`config.mk`:
```
export PLATFORM = ihp-sg13g2
export DESIGN_NAME = dds_sweep_ctrl
export DESIGN_NICKNAME = d
export VERILOG_FILES = /design/src/rtl/dds_sweep_ctrl.sv
export SDC_FILE = /design/constraint.sdc
export NUM_CORES = 1
export LEC_CHECK = 0
export ABC_AREA = 1
export BUFFER_PORTS_ARGS = -buffer_cell sg13g2_buf_2
export CAP_MARGIN = 30
export CORE_UTILIZATION = 40
export CTS_CLUSTER_SIZE = 4
export DETAILED_ROUTE_END_ITERATION = 12
export HOLD_SLACK_MARGIN = 0.15
export PLACE_DENSITY = 0.56
export SLEW_MARGIN = 10
export SYNTH_ARGS = -nofsm -noshare
export SYNTH_HDL_FRONTEND = slang
export SYNTH_SLANG_ARGS = --single-unit
export TNS_END_PERCENT = 1
```
`constraint.sdc`:
```
create_clock -name clk -period 2.4 [get_ports clk]
set_input_delay 0.12 -clock clk [delete_from_list [all_inputs] [get_ports clk]]
set_output_delay 0.12 -clock clk [all_outputs]
set_load 0.01 [all_outputs]
```
`src/rtl/dds_sweep_ctrl.sv`:
```
// rtl/dds_sweep_ctrl.sv - frequency-word sweep controller driving a DDS
//
// Purpose: steps a DDS frequency word from f_start to f_stop in increments of
// step, holding each word for dwell cycles. Supports up-once, up-repeat
// (sawtooth) and triangle sweeps with hold/pause and abort.
//
// Ports:
//   clk, rst_n          clock, asynchronous active-low reset
//   start, stop, hold   sweep control (stop has priority)
//   mode                00 up-once, 01 up-repeat, 10 triangle, 11 invalid
//   f_start, f_stop     sweep bounds (frequency words)
//   step                frequency-word increment
//   dwell               cycles per word (0 behaves as 1)
//   frq_w               registered frequency word to the DDS
//   freq_upd            pulse in the cycle frq_w takes a newly loaded value
//   busy                high while running or paused
//   done                pulse when an up-once sweep completes
//   err                 pulse when a start is rejected for a bad config
module dds_sweep_ctrl #(
    parameter int FW_W    = 6,
    parameter int DWELL_W = 24
) (
    input  logic               clk,
    input  logic               rst_n,
    input  logic               start,
    input  logic               stop,
    input  logic               hold,
    input  logic [1:0]         mode,
    input  logic [FW_W-1:0]    f_start,
    input  logic [FW_W-1:0]    f_stop,
    input  logic [FW_W-1:0]    step,
    input  logic [DWELL_W-1:0] dwell,
    output logic [FW_W-1:0]    frq_w,
    output logic               freq_upd,
    output logic               busy,
    output logic               done,
    output logic               err
);

    typedef enum logic [1:0] {
        S_IDLE  = 2'd0,
        S_RUN   = 2'd1,
        S_PAUSE = 2'd2,
        S_DONE  = 2'd3
    } state_t;

    localparam logic [1:0]         MODE_ONCE   = 2'b00;
    localparam logic [1:0]         MODE_REPEAT = 2'b01;
    localparam logic [1:0]         MODE_BAD    = 2'b11;
    localparam logic [DWELL_W-1:0] CNT_ONE     = DWELL_W'(1);

    state_t              state_q, state_d;
    logic [FW_W-1:0]     frq_q, frq_d;
    logic [DWELL_W-1:0]  cnt_q, cnt_d;
    logic                dir_down_q, dir_down_d;
    logic [1:0]          mode_q, mode_d;
    logic [FW_W-1:0]     fs_q, fs_d;
    logic [FW_W-1:0]     fe_q, fe_d;
    logic [FW_W-1:0]     step_q, step_d;
    logic [DWELL_W-1:0]  dwell_q, dwell_d;
    logic                upd_q, upd_d;
    logic                err_q, err_d;

    logic                cfg_ok;
    logic [DWELL_W-1:0]  dwell_eff;
    logic [FW_W:0]       up_sum;
    logic signed [FW_W+1:0] down_diff;
    logic [FW_W-1:0]     up_nxt;
    logic [FW_W-1:0]     down_nxt;
    logic                expire;

    assign cfg_ok    = (f_start <= f_stop) && (step != '0) && (mode != MODE_BAD);
    assign dwell_eff = (dwell == '0) ? CNT_ONE : dwell;

    // Up step saturates at f_stop; one extra bit keeps the sum from wrapping.
    assign up_sum = {1'b0, frq_q} + {1'b0, step_q};
    assign up_nxt = (up_sum > {1'b0, fe_q}) ? fe_q : up_sum[FW_W-1:0];

    // Down step saturates at f_start; signed difference catches underflow.
    assign down_diff = $signed({2'b00, frq_q}) - $signed({2'b00, step_q});
    assign down_nxt  = (down_diff < $signed({2'b00, fs_q})) ? fs_q : down_diff[FW_W-1:0];

    always_comb begin
        state_d    = state_q;
        frq_d      = frq_q;
        cnt_d      = cnt_q;
        dir_down_d = dir_down_q;
        mode_d     = mode_q;
        fs_d       = fs_q;
        fe_d       = fe_q;
        step_d     = step_q;
        dwell_d    = dwell_q;
        upd_d      = 1'b0;
        err_d      = 1'b0;
        expire     = 1'b0;

        case (state_q)
            S_IDLE: begin
                if (!stop && start) begin
                    if (cfg_ok) begin
                        mode_d     = mode;
                        fs_d       = f_start;
                        fe_d       = f_stop;
                        step_d     = step;
                        dwell_d    = dwell_eff;
                        frq_d      = f_start;
                        upd_d      = 1'b1;
                        dir_down_d = 1'b0;
                        cnt_d      = dwell_eff;
                        state_d    = S_RUN;
                    end else begin
                        err_d = 1'b1;
                    end
                end
            end
            S_RUN: begin
                if (stop) begin
                    state_d = S_IDLE;
                end else begin
                    state_d = hold ? S_PAUSE : S_RUN;
                    // An expiring word still steps when hold arrives with it.
                    if (cnt_q == CNT_ONE) begin
                        expire = 1'b1;
                    end else if (!hold) begin
                        cnt_d = cnt_q - CNT_ONE;
                    end
                end
            end
            S_PAUSE: begin
                if (stop) begin
                    state_d = S_IDLE;
                end else if (!hold) begin
                    // The release cycle counts as a run cycle, so the word is
                    // held exactly dwell plus the number of hold cycles.
                    state_d = S_RUN;
                    if (cnt_q == CNT_ONE) begin
                        expire = 1'b1;
                    end else begin
                        cnt_d = cnt_q - CNT_ONE;
                    end
                end
            end
            default: begin
                state_d = S_IDLE;
            end
        endcase

        if (expire) begin
            cnt_d = dwell_q;
            upd_d = 1'b1;
            if (!dir_down_q) begin
                if (frq_q == fe_q) begin
                    case (mode_q)
                        MODE_ONCE: begin
                            state_d = S_DONE;
                            upd_d   = 1'b0;
                        end
                        MODE_REPEAT: begin
                            frq_d = fs_q;
                        end
                        default: begin
                            dir_down_d = 1'b1;
                            frq_d      = down_nxt;
                        end
                    endcase
                end else begin
                    frq_d = up_nxt;
                end
            end else begin
                if (frq_q == fs_q) begin
                    dir_down_d = 1'b0;
                    frq_d      = up_nxt;
                end else begin
                    frq_d = down_nxt;
                end
            end
        end
    end

    always_ff @(posedge clk or negedge rst_n) begin
        if (!rst_n) begin
            state_q    <= S_IDLE;
            frq_q      <= '0;
            cnt_q      <= '0;
            dir_down_q <= 1'b0;
            mode_q     <= '0;
            fs_q       <= '0;
            fe_q       <= '0;
            step_q     <= '0;
            dwell_q    <= '0;
            upd_q      <= 1'b0;
            err_q      <= 1'b0;
        end else begin
            state_q    <= state_d;
            frq_q      <= frq_d;
            cnt_q      <= cnt_d;
            dir_down_q <= dir_down_d;
            mode_q     <= mode_d;
            fs_q       <= fs_d;
            fe_q       <= fe_d;
            step_q     <= step_d;
            dwell_q    <= dwell_d;
            upd_q      <= upd_d;
            err_q      <= err_d;
        end
    end

    assign frq_w    = frq_q;
    assign freq_upd = upd_q;
    assign busy     = (state_q == S_RUN) || (state_q == S_PAUSE);
    assign done     = (state_q == S_DONE);
    assign err      = err_q;

endmodule
```
# Word-level counts from Yosys, hierarchy flattened
# Cells that the tools add are included.
# W data, S select, Z words.
op_classes:
  add_sub_neg: 3
  order_cmp: 3
  n_eq_ne: 16
  mux: 55
  reduce_logical: 13
ops:
  columns: ["op", "count"]
  rows:
  - ["$mux W24", 10]
  - ["$pmux W24 S3", 1]
  - ["$mux W6", 9]
  - ["$eq A24 B1 Y1 const B", 1]
  - ["$logic_not A24 Y1", 1]
  - ["$ne A3 B3 Y1 const B", 8]
  - ["$sub A24 B1 Y24 const B", 1]
  - ["$mux W1", 22]
  - ["$mux W2", 10]
  - ["$eq A6 B6 Y1", 2]
  - ["$pmux W6 S2", 1]
  - ["$reduce_and A9 Y1", 1]
  - ["$add A6 B6 Y7", 1]
  - ["$gt A7 B6 Y1", 1]
  - ["$lt A7 B7 Y1", 1]
  - ["$sub A6 B6 Y7", 1]
  - ["$le A6 B6 Y1", 1]
  - ["$pmux W2 S3", 1]
  - ["$reduce_bool A6 Y1", 1]
  - ["$eq A2 B1 Y1 const B", 2]
  - ["$eq A2 B2 Y1 const B", 2]
  - ["$logic_not A2 Y1", 2]
  - ["$reduce_bool A4 Y1", 1]
  - ["$logic_and A1 B1 Y1", 3]
  - ["other kinds (6)", 6]
word_totals:
  register_bits: 79
  output_inout_bits: 10
  elab_cells: 101

# Logic depth before layout (Yosys ltp)
# Gate-level depths: netlist of run 1.
depth:
  depth_word: 10
  mapped_depth: 21
  ltp_nobuf: 20

# Worst setup path before layout of run 1
# OpenSTA, ideal clock, no wires.
synth_timing:
  path_type: "reg-to-reg"
  start: "register cnt_q[0]"
  end: "register cnt_q[23]"
  arrival_ps: 1634
  setup_slack_ps: 650
  stages_incl_launch_ff: 20
  path_buffers: 0
  path_cell_list: "dfrbpq_1 > inv_4 > nand3_1 > nor2_2 > nand2_2 > nor2_2 > nand3_1 > nor2_2 > nand2_2 > nor2_2 > nand2_2 > nor2_2 > nand2_2 > inv_4 > nand3_1 > nor2_2 > nand2_2 > o21ai_1 > nand2_1 > nand2_1"
synth_between:
  elab_chain_cells: 7
  word_cells_on_any_way: 25
  classes_between: "1 x add/sub; 9 x eq/ne; 13 x mux; 2 x reduce/logical"
synth_lines:
  columns: ["element", "line", "source"]
  rows:
  - ["start: declaration", "54", "logic [DWELL_W-1:0] cnt_q, cnt_d;"]
  - ["start signal: assignment", "196", "cnt_q <= cnt_d;"]
  - ["parallel branches: the longest is 7 deep, another holds $sub A24 B1 Y24", null, null]
# Parallel ways; which one is timed is not known. The select of a mux whose other input is x is not followed.
# A chain may end at the register's enable or synchronous reset.

# Worst setup path after layout of run 1
# Same ends and word-level chain as after synthesis.

==> results of run 1 <==
[worst paths after layout]
kind	to	slack, ps
setup / recovery	cnt_q[23]	300
hold / removal	err	180
setup reg to reg	cnt_q[23]	300
hold reg to reg	cnt_q[17]	310
max in group asynchronous	step_q[0]	1290
min in group asynchronous	dwell_q[21]	410
[power breakdown]
group          switching [W]  internal (W)
combinational       0.000887      0.000642
sequential          0.000294       0.00237
clock               0.000433      0.000998
[kinds of logic (layout without fill, tap and decap cells)]
logic type	after synthesis	after routing	synth area share, %
XOR/XNOR	21	21	3.351
buffers and inverters	105	246	7.141
AO/OA/AOI/OAI	149	149	16.39
flip-flops	79	79	42.54
AND/OR/NAND/NOR	290	290	26.19
multiplexers	22	22	4.388
[final cells by class]
class	instances	area, um2	share of cell area [%]
timing repair buffer	152	1666	14.74
clock buffer	17	749.3	6.629
multi-input combinational	482	4578	40.50
clock inverter	1	5.443	0.04815
inverter	76	433.6	3.836
sequential	79	3872	34.25
[registers in the layout, summed over array words and instances, names as in the netlist]
name,count
cnt_q,24
dwell_q,24
fe_q,6
frq_w,6
fs_q,6
step_q,6
mode_q,2
state_q,2
dir_down_q,1
err,1
freq_upd,1
[placed cells by master, fill, tap and decap left out]
cell and instances:
nand2_1 145, dfrbpq_1 78, inv_1 72, o21ai_1 71, buf_2 61, dlygate4sd3_1 48
buf_1 42, nor2_1 41, a21oi_1 37, nand3_1 32, mux2_1 22, a22oi_1 19
buf_16 16, a221oi_1 14, nor4_1 13, nand4_1 12, nand2b_1 12, xnor2_1 11
xor2_1 10, a21o_1 8, nor2_2 7, and2_1 6, nor3_1 5, nand2_2 5
nor2b_1 4, inv_4 3, nand3b_1 3, or2_1 3, or4_1 2, inv_2 2
buf_8 2, dfrbpq_2 1
[per-stage QoR]
step | instances | utilization [%] | hold WS, ps | power (W) | setup WS (ps)
after CTS | 807 | 51.02 | 158.9 | 0.005638 | 247.1
after floorplan | 666 | - | 217.0 | 0.003688 | 649.6
after global routing | 807 | 51.04 | 167.2 | 0.005947 | 33.86
after global placement | 741 | 44.07 | 295.6 | 0.004122 | 283.8
final | 807 | 51.04 | 177.1 | 0.005626 | 299.4
after detailed placement | 741 | 44.07 | 302.1 | 0.004135 | 276.6
[worst max-delay path: cells and delay by family (launching register included)]
kind / cells / cell delay, ps
AND/OR/NAND/NOR: 16 / 1550
flip-flops: 1 / 240
buffers and inverters: 2 / 100
AO/OA/AOI/OAI: 1 / 90
[timing repair]
item,4_1_cts,5_1_grt
endpoints found under the hold margin,74,0
setup endpoints to repair,0,9
setup buffers,0,0
hold buffers,48,0
resized for setup,0,2
[per-layer routing]
metal	share of wire (%)	routed length (um)	track usage (%)
Metal2	54	11510	22.42
Metal3	41	8630	12.59
Metal4	4.6	977	0.2604
Metal5	0.071	15	0
==> results.toml, run 1 <==
[synth]
synth_area_per_cell_um2 = 13.66
syn_nets = 715
synth_cell_types = 28
ys_ff_latch = 79
ys.flop_type = "dfrbpq_1"
synth_area_um2 = 9097
yosysMostFrequentCell = "nand2_1"
yosysTopAreaCell = "dfrbpq_1"
yosys_warnings = 1
synth_common_cells = "nand2_1 (145), dfrbpq_1 (79), inv_1 (72)"
synthTopCellsByArea = "dfrbpq_1 (43%), nand2_1 (12%), o21ai_1 (7.1%), mux2_1 (4.4%), inv_1 (4.3%)"
syn_inst = 666
yosysSeqAreaShare_pct = 42.54
synth_top_cell_area_share_pct = 42.54

[timing]
grt_setup_unrepaired = "false"
drv_fanout = 1
slew_violations = 0
worst_clock_skew_ps = 9.266
fin_tns_setup_ps = 0
min_period_ps = 2101
tightest_slew_ps = 348.9
max_freq_mhz = 476.1
max-slew-margin-rel_pct = 86.09
period_share_pct = 87.53
setup-violations-final = 0
timing.final.hold_violations = 0

[drt]
drtIter0Drc = 287
via_per_inst = 6.318
vias = 5099
drc = 0
antenna_left = 0
routedWlPerCell_um = 26.19
routed_wl_mm = 21.14
dr.pass1.iters = 5

[critical_path]
cp.required_ps = 2580
cpPeakStageDelay_ps = 240
rr_worst_depth = 19
cp_slowest_cell = "dfrbpq_1"
start_kind = "flip-flop"
cp.arrival_ps = 2280
cp_max_fo = 5
crit_top_cell = "nor2_2"
cp_cell_sequence = "inv_4, nand3_1, nor2_2, nand2_2, nor2_2, nand3_1, nor2_2, nand2_2, nor2_2, nand2_2, nor2_2, nand2_2, inv_4, nand3_1, nor2_2, nand2_2, o21ai_1, nand2_1, nand2_1"
reg2reg_from = "cnt_q[0]"
startpoint = "cnt_q[0]"
path_class = "reg -> reg"
worst_setup_path_end_kind = "flip-flop"

[cells_and_area]
n_fill_cell = 1320
drive_gt1_share_pct = 12.02
n_antenna_cell = 0
final_cell_area_um2 = 11300
area_delta_synth_final_pct = 24.25
nets = 857

[clocking]
cts_sinks = 79
cts_made_buffers = 17
cts_root_buf = "buf_8"
clk_path_buf_depth = 2
htreeDepth = 4
clkLatencyLatePin_ps = 300
clkTransAtPathRegs_ps = 30
cts_tree = "done"

[power]
ir_worst_vdd_mv = 31.83
power.density_nw_per_um2 = 497.7
cellLeakagePower_nw = 744.0

[flow_run]
drv_cap = 0

[global_routing]
grt_pass1_vias = 5104
grt_pass1_wl_mm = 33.42
track_usage_pct = 8.551
antenna_found_initial = 0
grt_overflow = 0
grt_max_degree = 17

[worst_hold_path]
hold_start = "stop"
min_path_cells = 5
min_path_type = "in -> reg"

[die]
initial_core_util_pct = 41.07
die_width_um = 185.8
coreArea_um2 = 22150
die_h_um = 185.8
placementRows = 39
n_tap_cell = 0
ioPinCount = 59
die_area_um2 = 34530

[place]
port_buffers = 58
post-dp-hpwl_mm = 16.51
gp_congestion = 0.4812
postPlaceCellArea_um2 = 9761

[run_status]
status = "finished with violations"
violations = "fanout limit"
Note: power is estimated with default switching activity, not from simulation.
==> run 2, diff against run 1 <==
- ABC_AREA: 1 -> 0
- PLACE_DENSITY: 0.56 -> 0.55
==> results.toml, run 2 <==
[drt]
dr.pass1.iters = 4
antenna_left = 0
via_per_inst = 6.444
vias = 5104
routed_wl_mm = 21.30
routedWlPerCell_um = 26.90
drc = 0
drtIter0Drc = 283

[critical_path]
cp.arrival_ps = 2350
r2r_setup_slack_ps = 210
cp_max_fo = 6
cp.required_ps = 2570
path_delay_family = "compound AO/OA/AOI/OAI gates"
path_buf_inv = 0
worst_setup_path_end_kind = "flip-flop"
cp_slowest_cell = "a221oi_1"
start_kind = "flip-flop"
path_class = "reg -> reg"
cp_cell_sequence = "a21oi_1, a221oi_1, xnor2_1, or2_1, and3_1, o21ai_1, or4_1, and3_1, a221oi_1, a21oi_1, o21ai_1"
cpPeakStageDelay_ps = 290

[timing]
drv_fanout = 1
period_share_pct = 91.09
grt_setup_unrepaired = "false"
slew_violations = 0
tightest_slew_ps = 351.5
min_period_ps = 2186
timing.final.hold_violations = 0
max_freq_mhz = 457.4
max-slew-margin-rel_pct = 85.98
setup-violations-final = 0
worst_clock_skew_ps = 7.144
fin_tns_setup_ps = 0

[synth]
synthTopCellsByArea = "dfrbpq_1 (40%), mux2_1 (7.8%), o21ai_1 (6.3%), a21oi_1 (6.0%), nand2_1 (5.1%)"
yosysSeqAreaShare_pct = 40.36
syn_inst = 655
yosysTopAreaCell = "dfrbpq_1"
yosysMostFrequentCell = "dfrbpq_1"
yosys_warnings = 1
synth_common_cells = "dfrbpq_1 (79), nand2_1 (67), o21ai_1 (67)"
synth_cell_types = 36
synth_compound_area_share_pct = 18.31
ys_ff_latch = 79
synth_area_per_cell_um2 = 14.64
syn_nets = 704
ys.flop_type = "dfrbpq_1"
synth-xor-area-share_pct = 3.178
synth_comb_area_leader = "simple AND/OR/NAND/NOR gates"
synth-simple-area-share_pct = 22.53
synth_area_um2 = 9591
synthMuxAreaShare_pct = 8.589
synth_top_cell_area_share_pct = 40.36

[clocking]
cts_made_buffers = 17
cts_sinks = 79
htreeDepth = 4
clk_path_buf_depth = 2
clkTransAtPathRegs_ps = 30
cts_tree = "done"
clkLatencyLatePin_ps = 300
cts_root_buf = "buf_8"

[cells_and_area]
final_common_cell = "dfrbpq_1"
final_cell_mix = "dfrbpq_1 (79), o21ai_1 (67), nand2_1 (67)"
nets = 842
multi_input_area_um2 = 5051
post-route-util_pct = 49.99
n_fill_cell = 1373
largest_registers = "cnt_q x24, dwell_q x24"
n_antenna_cell = 0
seqCellArea_um2 = 3870
drive_gt1_share_pct = 11.99
area_delta_synth_final_pct = 21.81

[power]
power.density_nw_per_um2 = 519.0
ir_worst_vdd_mv = 6.627
cellLeakagePower_nw = 804.7

[place]
port_buffers = 58
post-dp-hpwl_mm = 16.68
gp_congestion = 0.5072

[global_routing]
grt_overflow = 0
grt_max_degree = 17
grt_pass1_vias = 5373
antenna_found_initial = 0
track_usage_pct = 8.101
grt_pass1_wl_mm = 33.73

[run_status]
violations = "fanout limit"
status = "finished with violations"

[die]
die_width_um = 189.8
coreArea_um2 = 23370
ioPinCount = 59
initial_core_util_pct = 41.04
n_tap_cell = 0
die_area_um2 = 36040
die_h_um = 189.8
placementRows = 40

[flow_run]
drv_cap = 0

[worst_hold_path]
min_path_type = "reg -> reg"
-- run 2: kinds of logic (layout without fill, tap and decap cells) --
logic type | after synthesis | count (layout)
buffers and inverters | 87 | 224
multiplexers | 45 | 45
flip-flops | 79 | 79
XOR/XNOR | 21 | 21
AO/OA/AOI/OAI | 176 | 176
AND/OR/NAND/NOR | 247 | 247
-- run 2: worst paths after layout --
path,start,endpoint,cells past startpoint
worst max-delay path,frq_w[0],frq_w[4],11
worst min-delay path,cnt_q[12],cnt_q[12],2
worst max register to register,frq_w[0],frq_w[4],11
worst min register to register,cnt_q[12],cnt_q[12],2
max in group asynchronous,rst_n,dwell_q[4],5
min in group asynchronous,rst_n,cnt_q[15],2
-- run 2: timing repair --
action	CTS	global route
setup endpoints to repair	0	1
hold buffers	49	0
setup buffers	0	0
resized for setup	0	1
hold endpoints to repair	68	0
-- run 2: cell type report --
cell class	count	area share, %
sequential	79	33.13
inverter	40	1.879
clock buffer	17	6.414
multi-input combinational	489	43.24
clock inverter	1	0.04659
timing repair buffer	166	15.30
-- run 2: power breakdown --
part | switching, W | internal (W)
sequential | 0.000330 | 0.00242
combinational | 0.000979 | 0.000895
clock | 0.000440 | 0.000998
total | 0.00175 | 0.00431
-- run 2: stage by stage --
step,hold WS (ps),cell area [um2],total power [W],setup WS [ps],std cells
floorplan,215.6,9591,0.004173,480.5,655
global placement,297.9,10120,0.004534,282.8,724
detailed placement,298.6,10120,0.004559,252.6,725
CTS,307.1,11680,0.006069,239.5,792
global route,328.9,11680,0.006399,33.51,792
finish,307.7,11680,0.006064,213.9,792
-- run 2: worst register-to-register path, stage by stage, from the launching register on --
cell and delay [ps]:
dfrbpq_1 260, a21oi_1 130, a221oi_1 290, xnor2_1 200, or2_1 110, and3_1 190
o21ai_1 160, or4_1 240, and3_1 150, a221oi_1 170, a21oi_1 70, o21ai_1 100
-- run 2: per-layer routing --
metal	GRT usage [%]	wire, um	vias up
Metal1	-	-	2628
Metal2	18.30	10290	2383
Metal3	14.38	10610	91
Metal4	0.07414	393	2
Metal5	0	6	-
==> run 3, diff against run 2 <==
- CORE_UTILIZATION: 40 -> 55
- PLACE_DENSITY: 0.55 -> 0.73
==> results.toml, run 3 (same netlist as run 2, synthesis figures left out) <==
[die]
die_width_um = 167.1
initial_core_util_pct = 56.74
coreArea_um2 = 16900
n_tap_cell = 0
die_h_um = 167.1
ioPinCount = 59
die_area_um2 = 27910
placementRows = 34

[clocking]
htreeDepth = 4
cts_tree = "done"
clk_path_buf_depth = 2
clkTransAtPathRegs_ps = 40
cts_made_buffers = 17
clkLatencyLatePin_ps = 330
cts_root_buf = "buf_4"
cts_sinks = 79

[power]
switchingPower_w = 0.001694
ir_worst_vdd_mv = 10.66
p_int_w = 0.003827
p_sw_share_pct = 30.68
seqPwrFrac_pct = 50.0
power_frac_clock_pct = 15.4
cellLeakagePower_nw = 423.2
comb_power_share_pct = 34.6
power.density_nw_per_um2 = 487.6

[timing]
hold_ws_ps = 308.0
timing.final.hold_violations = 0
worst_slack_ps = 171.9
grt_setup_unrepaired = "true"
min_period_ps = 2228
drv_fanout = 1
slew_violations = 0
period_share_pct = 92.84
max_freq_mhz = 448.8
max-slew-margin-rel_pct = 84.49
setup-violations-final = 0
worst_clock_skew_ps = 4.952
tightest_slew_ps = 388.8

[cells_and_area]
n_antenna_cell = 0
drive_gt1_share_pct = 11.85
final_common_cell = "dfrbpq_1"
nets = 843
area_delta_synth_final_pct = 18.07
largest_registers = "cnt_q x24, dwell_q x24"
final_cell_mix = "dfrbpq_1 (79), o21ai_1 (67), nand2_1 (67)"

[critical_path]
start_kind = "flip-flop"
rr_worst_depth = 11
cp.required_ps = 2610
path_class = "reg -> reg"
cp_cell_sequence = "nand3b_1, nand3b_1, a21oi_1, nor3_2, mux2_1, o21ai_1, nand3_1, o21ai_1, mux2_1, a221oi_1, o21ai_1"
cpPeakStageDelay_ps = 350
crit_top_cell = "o21ai_1"
cp.arrival_ps = 2440
cp_max_fo = 7
cp_slowest_cell = "o21ai_1"
worst_setup_path_end_kind = "flip-flop"

[drt]
antenna_left = 0
drtIter0Drc = 407
routedWlPerCell_um = 25.94
routed_wl_mm = 20.57
metal2Wirelength_mm = 10.08
wl_metal3_mm = 9.654
dr.pass1.iters = 5
wl_metal4_um = 803
vias = 5223
drc = 0
via_per_inst = 6.586

[global_routing]
antenna_found_initial = 0
grt_pass1_wl_mm = 33.06
track_usage_pct = 10.07
grt_pass1_vias = 5208
grt_overflow = 0
grt_max_degree = 17

[run_status]
status = "finished with violations"
violations = "fanout limit"

[place]
gp_congestion = 0.5024
preCtsSetupSlack_ps = 192.3
post-dp-hpwl_mm = 15.96
port_buffers = 58

[worst_hold_path]
min_path_cells = 2
min_path_type = "reg -> reg"

[flow_run]
drv_cap = 0
==> run 3: changes by cell type in the layout (fill, tap and decap cells not counted) <==
cell	previous run	this run
a21oi_2	2	1
buf_16	16	0
buf_2	63	62
nor4_2	0	1
a21oi_1	62	63
buf_8	2	16
nor2_1	42	41
nor4_1	14	13
nor2_2	1	2
buf_4	1	2
buf_1	52	55
==> run 3: power groups by stage <==
stage / sequential [W] / combinational, W / clock (W)
after floorplan: 0.00261 / 0.00156 / 0
after global placement: 0.00275 / 0.00173 / 0
after detailed placement: 0.00276 / 0.00179 / 0
after CTS: 0.00275 / 0.00186 / 0.000868
after global routing: 0.00281 / 0.00209 / 0.000917
final: 0.00276 / 0.00191 / 0.000850
==> run 3: path summary, 6_finish.rpt <==
kind / slack, ps / startpoint / endpoint
worst min-delay path: 310 / dwell_q[10] / dwell_q[10]
worst max-delay path: 170 / step_q[0] / frq_w[3]
max in group asynchronous: 1250 / rst_n / dwell_q[6]
worst max register to register: 170 / step_q[0] / frq_w[3]
worst min register to register: 310 / dwell_q[10] / dwell_q[10]
min in group asynchronous: 390 / rst_n / mode_q[0]
==> run 3: per-layer routing <==
layer	track usage [%]	part of all wire (%)
Metal4	0.1309	3.9
Metal3	16.43	47
Metal2	24.65	49
Metal5	0	0.17
==> run 3: repair_timing <==
action,CTS,global route
hold buffers,49,0
setup endpoints to repair,0,5
setup buffers,0,3
endpoints found under the hold margin,76,0
resized for setup,0,3
==> run 3: final cells by class <==
class                           count  area (um2)
Timing Repair Buffer              167        1776
Inverter                           40       219.5
Clock buffer                       17       391.9
Sequential cell                    79        3870
Clock inverter                      1       5.443
Fill cell                         828        5579
Multi-Input combinational cell    489        5060
==> run 3: worst max-delay path: cells and delay by family, from the launching register on <==
family	cells	cell delay, ps
and+or+nand+nor	4	650
AOI/OAI and AO/OA	5	730
muxes	2	470
DFF	1	250
==> run 3: stage by stage <==
| step | instance area [um2] | util (%) | cells | setup TNS (ps) | total power, W |
|---|---|---|---|---|---|
| finish | 11320 | 66.99 | 793 | 0 | 0.005521 |
| global route | 11320 | 66.99 | 793 | -4.116 | 0.005818 |
| CTS | 11290 | 66.77 | 790 | 0 | 0.005475 |
| floorplan | 9591 | - | 655 | 0 | 0.004173 |
| detailed placement | 10090 | 59.68 | 723 | 0 | 0.004555 |
| global placement | 10090 | 59.68 | 723 | 0 | 0.004479 |
